===== src/rtl/ipsmacge_pulse_stretch.sv =====
// Edge-triggered pulse stretcher: rise on idat starts an opulse of max(cfg_len,1) cycles,
// optionally followed by a hold-off dead time; accepted/dropped triggers are counted.
module ipsmacge_pulse_stretch #(
  parameter int CW     = 8,
  parameter bit RETRIG = 1'b0
) (
  input  logic          clk,
  input  logic          rst,
  input  logic          idat,
  input  logic          en,
  input  logic          clr,
  input  logic [CW-1:0] cfg_len,
  input  logic [CW-1:0] cfg_holdoff,
  output logic          opulse,
  output logic          obusy,
  output logic          oovr,
  output logic [15:0]   oevt_cnt,
  output logic [15:0]   odrop_cnt
);

  typedef enum logic [1:0] {
    S_IDLE    = 2'b00,
    S_STRETCH = 2'b01,
    S_HOLD    = 2'b10
  } state_t;

  state_t        r_state;
  state_t        w_state_nxt;
  logic          r_idat_d;
  logic          r_arm;
  logic [CW-1:0] r_cnt;
  logic [CW-1:0] w_cnt_nxt;
  logic [CW-1:0] r_shadow;
  logic [CW-1:0] w_shadow_nxt;
  logic          r_pulse;
  logic          r_busy;
  logic          r_ovr;
  logic [15:0]   r_evt_cnt;
  logic [15:0]   r_drop_cnt;
  logic          w_trig;
  logic          w_accept;
  logic          w_drop;
  logic          w_pulse_nxt;
  logic          w_busy_nxt;
  logic [CW-1:0] w_len_m1;

  // r_arm masks the first cycle after reset so a high idat is seen as a level, not a rise
  always_ff @(posedge clk or posedge rst) begin
    if (rst) begin
      r_idat_d <= 1'b0;
      r_arm    <= 1'b0;
    end else begin
      r_idat_d <= idat;
      r_arm    <= 1'b1;
    end
  end

  assign w_trig   = en & r_arm & idat & ~r_idat_d;
  assign w_len_m1 = (cfg_len == '0) ? '0 : cfg_len - 1'b1;

  always_ff @(posedge clk or posedge rst) begin
    if (rst) begin
      r_state  <= S_IDLE;
      r_cnt    <= '0;
      r_shadow <= '0;
    end else begin
      r_state  <= w_state_nxt;
      r_cnt    <= w_cnt_nxt;
      r_shadow <= w_shadow_nxt;
    end
  end

  always_comb begin
    w_state_nxt  = r_state;
    w_cnt_nxt    = r_cnt;
    w_shadow_nxt = r_shadow;
    w_accept     = 1'b0;
    w_drop       = 1'b0;
    if (!en) begin
      w_state_nxt = S_IDLE;
      w_cnt_nxt   = '0;
    end else begin
      case (r_state)
        S_IDLE: begin
          if (w_trig) begin
            w_accept     = 1'b1;
            w_state_nxt  = S_STRETCH;
            w_cnt_nxt    = w_len_m1;
            w_shadow_nxt = cfg_holdoff;
          end
        end
        S_STRETCH: begin
          if (w_trig && (RETRIG != 1'b0)) begin
            w_accept     = 1'b1;
            w_cnt_nxt    = w_len_m1;
            w_shadow_nxt = cfg_holdoff;
          end else begin
            w_drop = w_trig;
            if (r_cnt == '0) begin
              if (r_shadow != '0) begin
                w_state_nxt = S_HOLD;
                w_cnt_nxt   = r_shadow - 1'b1;
              end else begin
                w_state_nxt = S_IDLE;
              end
            end else begin
              w_cnt_nxt = r_cnt - 1'b1;
            end
          end
        end
        S_HOLD: begin
          w_drop = w_trig;
          if (r_cnt == '0) begin
            w_state_nxt = S_IDLE;
          end else begin
            w_cnt_nxt = r_cnt - 1'b1;
          end
        end
        default: begin
          w_state_nxt = S_IDLE;
          w_cnt_nxt   = '0;
        end
      endcase
    end
  end

  always_comb begin
    w_pulse_nxt = (w_state_nxt == S_STRETCH);
    w_busy_nxt  = (w_state_nxt != S_IDLE);
  end

  always_ff @(posedge clk or posedge rst) begin
    if (rst) begin
      r_pulse <= 1'b0;
      r_busy  <= 1'b0;
      r_ovr   <= 1'b0;
    end else begin
      r_pulse <= w_pulse_nxt;
      r_busy  <= w_busy_nxt;
      r_ovr   <= w_drop;
    end
  end

  // clr wins over the old value but still counts an event in the same cycle
  always_ff @(posedge clk or posedge rst) begin
    if (rst) begin
      r_evt_cnt <= '0;
    end else if (clr) begin
      r_evt_cnt <= {15'd0, w_accept};
    end else if (w_accept && (r_evt_cnt != 16'hFFFF)) begin
      r_evt_cnt <= r_evt_cnt + 16'd1;
    end
  end

  always_ff @(posedge clk or posedge rst) begin
    if (rst) begin
      r_drop_cnt <= '0;
    end else if (clr) begin
      r_drop_cnt <= {15'd0, w_drop};
    end else if (w_drop && (r_drop_cnt != 16'hFFFF)) begin
      r_drop_cnt <= r_drop_cnt + 16'd1;
    end
  end

  assign opulse    = r_pulse;
  assign obusy     = r_busy;
  assign oovr      = r_ovr;
  assign oevt_cnt  = r_evt_cnt;
  assign odrop_cnt = r_drop_cnt;

endmodule


===== config.mk =====
export PLATFORM = ihp-sg13g2
export DESIGN_NAME = ipsmacge_pulse_stretch
export DESIGN_NICKNAME = d
export VERILOG_FILES = /design/src/rtl/ipsmacge_pulse_stretch.sv
export SDC_FILE = /design/constraint.sdc
export NUM_CORES = 1
export LEC_CHECK = 0
export BUFFER_PORTS_ARGS = -buffer_cell sg13g2_buf_2
export CELL_PAD_IN_SITES_DETAIL_PLACEMENT = 0
export CELL_PAD_IN_SITES_GLOBAL_PLACEMENT = 2
export CORE_MARGIN = 24
export CORE_UTILIZATION = 29
export DETAILED_ROUTE_END_ITERATION = 8
export GPL_ROUTABILITY_DRIVEN = 0
export GPL_TIMING_DRIVEN = 0
export HOLD_SLACK_MARGIN = 0.08
export PLACE_DENSITY_LB_ADDON = 0.1
export SLEW_MARGIN = 10
export SYNTH_ARGS = -nofsm -noshare
export SYNTH_HDL_FRONTEND = slang
export SYNTH_SLANG_ARGS = --single-unit

===== constraint.sdc =====
create_clock -name clk -period 1.7 [get_ports clk]
set_input_delay 0.17 -clock clk [delete_from_list [all_inputs] [get_ports clk]]
set_output_delay 0.17 -clock clk [all_outputs]
set_load 0.02 [all_outputs]

======== Word-level counts from Yosys, hierarchy flattened ========
Index checks and enable logic that the tools add are counted.
cells by class
  reductions and logical operators ........ 12
  add/sub/neg operators ................... 5
  bitwise gates (word level) .............. 4
  multiplexer cells ....................... 22
  equality and inequality tests ........... 8
operator list
  operator               count
  $mux 16                4
  $mux 8                 6
  $add 16x1->16 const B  2
  $ne 16x16->1 const B   2
  $pmux 8 s3             1
  $sub 8x1->8 const B    3
  $logic_not 8->1        2
  $mux 2                 5
  $reduce_bool 8->1      1
  $ne 3x3->1 const B     2
  $pmux 2 s3             1
  $reduce_and 3->1       2
  $reduce_bool 2->1      3
  $mux 1                 5
  $eq 2x1->1 const B     2
  $ne 4x4->1 const B     1
  $and 1x1->1            3
  $eq 2x2->1 const B     1
  $logic_and 1x1->1      2
  $logic_not 2->1        1
  $reduce_or 2->1        1
  $not 1->1              1
word-level totals
  register bits ........................... 55
  word-level logic and storage cells ...... 61
  input port bits ......................... 21

======== Logic depth before layout (Yosys ltp) ========
  depth in word-level cells ............... 9
  depth in mapped cells ................... 8
  mapped depth without buffers ............ 5

======== Least setup slack after synthesis ========
Ideal clock, no wire load.
  path type ............................... register to register
  start ................................... reg r_drop_cnt[1], in the netlist odrop_cnt[1]
  end ..................................... reg r_drop_cnt[3], in the netlist odrop_cnt[3]
  clock period less this slack ............ 1.299 ns
  setup time .............................. 0.126 ns
  setup slack ............................. 0.401 ns
  cell stages (with the launch flop) ...... 8
  arrival ................................. 1.173 ns
  cells stage by stage .................... dfrbpq_1 > nand4_1 > or4_1 > o21ai_1 > buf_4 > buf_8 > o21ai_1 > a21oi_1
on the way
  word-level cells in the longest chain between the ends .. 3
  elaborated cells between the ends (all ways) .. 6
  those cells by class .................... add/sub (1); eq/ne (1); mux (2); reduce/logical (2)
ends and longest elaborated chain
  what                                                  line      source
  from (decl)                                           39        logic [15:0] r_drop_cnt;
  from (signal assigned)                                159       r_drop_cnt <= {15'd0, w_drop};
  from (signal assigned)                                161       r_drop_cnt <= r_drop_cnt + 16'd1;
  $add 16x1->16 / $ne 16x16->1 (equally long branches)  161, 160
  $mux 16 / $logic_and 1x1->1 (equally long branches)   160       end else if (w_drop && (r_drop_cnt != 16'hFFFF)) begin
  $mux 16 / $reduce_bool 2->1 (equally long branches)   --
Several ways; a longest one is shown, not always the timed one. The select of a mux whose other input is x is not followed.
A chain may end at the register's enable or synchronous reset.

======== Final worst setup path ========
  start ................................... reg r_state[1]
  end ..................................... reg r_cnt[6]
on the way
  word-level cells in the longest chain between the ends .. 3
  elaborated cells between the ends (all ways) .. 9
  those cells by class .................... eq/ne (5); mux (2); reduce/logical (2)
ends and longest elaborated chain
  what                                                                line  source
  from (decl)                                                         27    state_t r_state;
  from (signal assigned)                                              67    r_state <= w_state_nxt;
  $eq 2x1->1, or another cell as far along                            83    case (r_state)
  $ne 4x4->1 (no source line), or another cell as far along           --
  $reduce_and 3->1 (no source line) / $mux 8 (equally long branches)  --
  to (signal assigned)                                                68    r_cnt <= w_cnt_nxt;
  to (decl)                                                           31    logic [CW-1:0] r_cnt;
Several ways; a longest one is shown, not always the timed one.

==> flow_metrics.tcl <==
set metrics [dict create \
    ys_seq_area_share_pct 45.6 \
    syn_to_final_growth_pct 15.8 \
    ys.warnings.count 1 \
    power.leakage_nw 799 \
    crit_chain "buf_4, buf_1, nand2b_1, nor3_1, a221oi_1, buf_2, buf_1, nand2_2, o21ai_1" \
    end_kind "register" \
    die_area_mm2 0.0359 \
    taps 0 \
    r2r_slack_ps 130 \
    via_per_inst 6.47 \
    ys_types 36 \
    r2r_end "r_cnt[6]$_DFFE_PP0P_" \
    combinationalPowerShare_pct 10.4 \
    startpoint_type "register" \
    routed_wl_mm 13.8 \
    cp_slowest_cell "dfrbpq_1" \
    numCtsBuffers 9 \
    rr_worst_depth 9 \
    worstSetupPathType "register to register" \
    tightest_slew_ps 365 \
    fp-row-count 36 \
    finalCriticalPeriod_ps 1570 \
    antenna_found_initial 0 \
    ys_ff_latch 54 \
    setup_viol 0 \
    start_util_pct 30.2 \
    dp_slack_ps 10.9 \
    syn-num-nets 386 \
    grtUsageTotal_pct 5.22 \
    crit_path_frequent_cell "buf_1" \
    hold_viol_final 0 \
    final_nets 476 \
    die_y_um 189 \
    p_int_mw 2.32 \
    place_area_mm2 0.00644 \
    fin_hold_ws_ps 97.5 \
    drtAntennaViolNets 0 \
    fin_skew_ps 7.63 \
    core_mm2 0.0192 \
    cp-endpoint "r_cnt[6]$_DFFE_PP0P_" \
    drc 0 \
    stdcell_area_mm2 0.00672 \
    drt_iter0_drc 172 \
    grt_max_degree 9 \
    critPathRequiredTime_ps 1740 \
    status "finished, final reports clean" \
    timing.final.ws_setup_ps 134 \
    rsz0062_at_grt "false" \
    finish.utilization_pct 35.0 \
    syn_inst 365 \
    wire_per_inst_um 30.3 \
    grt_pass1_vias 3099 \
    pwr_density_cell_mw_per_mm2 426 \
    hold_class "primary input to register" \
    period_share_pct 92.1 \
    cp_max_fo 8 \
    die_w_um 189 \
    grt_pass1_wl_mm 21.4 \
    clk_pin_slew_worst_paths_ps 30 \
    vias 2944 \
    first_pass_iters 4 \
    dp_hpwl_mm 10.9 \
    overflow 0 \
    p_switching_uw 544 \
    htree_levels 3 \
    syn_area_per_cell_um2 15.9 \
    fmax_ghz 0.638 \
    cp_slowest_stage_delay_ps 190 \
    cp_data_arrival_time_ps 1610 \
    timing.hold.worst.start "idat" \
    holdPathStages 1 \
    final_max_slew_viol_count 0 \
    slew_headroom_pct 85.4 \
    port_buffers 54 \
    syn_area_mm2 0.00581 \
    seqPwrFrac_pct 64.4 \
    r2r_start "r_state[1]$_DFF_PP0_" \
    final_layout_size_suffix_gt1_share_pct 18.2 \
    diodes 0 \
    max_cap_viol_count 0 \
    cts_tree "done" \
    drv_fanout 0 \
    clockPowerShare_pct 25.2 \
    critPathLaunch "r_state[1]$_DFF_PP0_" \
    cts.sinks 54 \
    cts_root_buf "buf_8" \
    synth_flop_cell "dfrbpq_1" \
    cts_max_path_buffers 2 \
    clock_latency_ps 180 \
    sw_frac_of_total_pct 19.0 \
    vdd_ir_drop_max_uv 3180 \
    num_io_pins 56 \
]
## registers in the layout, indices dropped and copies added, names as in the netlist, 2 cells and up
name and cells:
oevt_cnt 16, r_shadow 8, odrop_cnt 16, r_state 2
r_cnt 8
## metrics by stage
step,total power [mW],std cells,setup TNS (ps)
2_1_floorplan,2.05,365,0
4_1_cts,2.88,451,0
3_5_place_dp,2.15,439,0
5_1_grt,2.97,455,0
6_report,2.86,455,0
3_3_place_gp,2.15,419,-9870
## kinds of logic after synthesis
kind of cell	share of synthesized area [%]
AO/OA/AOI/OAI	15.7
other	0.125
flip-flops	45.6
multiplexers	4.09
XOR/XNOR	2.50
AND/OR/NAND/NOR	27.8
buffers and inverters	4.22
## repair_timing
| action | 4_1_cts | 5_1_grt |
|---|---|---|
| hold buffers | 0 | 0 |
| setup buffers | 1 | 4 |
| pin swaps | 1 | 3 |
| gates resized for setup | 0 | 3 |
| setup endpoints to repair | 3 | 18 |
## layout make-up
| class | instances | area (um2) |
|---|---|---|
| clock inverters | 2 | 10.9 |
| fillers | 1284 | 12500 |
| inverters | 17 | 92.5 |
| multi-input cells | 280 | 2930 |
| clock buffers | 9 | 212 |
| plain buffers | 13 | 152 |
| repair buffers | 79 | 671 |
| flip-flops and latches | 54 | 2650 |
| tie cells | 1 | 7.26 |
## synthesized netlist by cell type (6+ instances only)
master	number	area share, %
or2_1	6	0.94
nor2b_1	8	1.3
a221oi_1	8	2.0
nand4_1	10	1.9
nand2_1	22	2.8
dfrbpq_1	54	46
buf_1	6	0.75
nand3_1	13	2.0
nand2b_1	10	1.6
nor3_1	20	3.1
nor2_1	27	3.4
mux2_1	12	3.8
or3_1	12	2.6
a21o_1	6	1.3
inv_1	17	1.6
a21oi_1	38	5.9
o21ai_1	39	6.1
nor4_1	8	1.5
## how the worst min path moves through the flow
stage / end / slack (ps)
floorplan: r_idat_d$_DFF_PP0_ / 200
global placement: r_idat_d$_DFF_PP0_ / 270
detailed placement: r_idat_d$_DFF_PP0_ / 280
CTS: r_idat_d$_DFF_PP0_ / 80
global route: r_idat_d$_DFF_PP0_ / 80
finish: r_idat_d$_DFF_PP0_ / 100
## critical path, delay by kind of cell (launching register included)
kind | cells | cell delay (ps)
AO/OA/AOI/OAI | 2 | 280
AND/OR/NAND/NOR | 3 | 400
buffers and inverters | 4 | 570
flip-flops | 1 | 190
## cell usage in the layout (no fill, tap or decap), drive strengths merged, types with 10 or more instances in the layout
cell | Yosys | layout
dfrbpq | 54 | 54
nand2b | 10 | 10
nand3 | 13 | 13
buf | 13 | 101
nor4 | 10 | 10
nor3 | 21 | 21
o21ai | 39 | 39
a21oi | 38 | 38
nor2 | 28 | 28
inv | 17 | 19
or3 | 16 | 16
nand2 | 22 | 22
nand4 | 10 | 10
mux2 | 13 | 13
## power by group through the flow
stage / Clock [mW] / Sequential, mW / Combinational [mW]
2_1_floorplan: 0 / 1.85 / 0.201
3_3_place_gp: 0 / 1.86 / 0.285
3_5_place_dp: 0 / 1.86 / 0.296
4_1_cts: 0.736 / 1.84 / 0.299
5_1_grt: 0.782 / 1.85 / 0.335
6_report: 0.721 / 1.84 / 0.299
## metal layers
metal	track usage, %	vias to the layer above	routed length [um]
Metal2	12.6	1359	7310
Metal3	8.68	36	6350
Metal5	0	-	0
Metal1	-	1549	-
Metal4	0	0	103
Note: power is estimated with default switching activity, not from simulation.
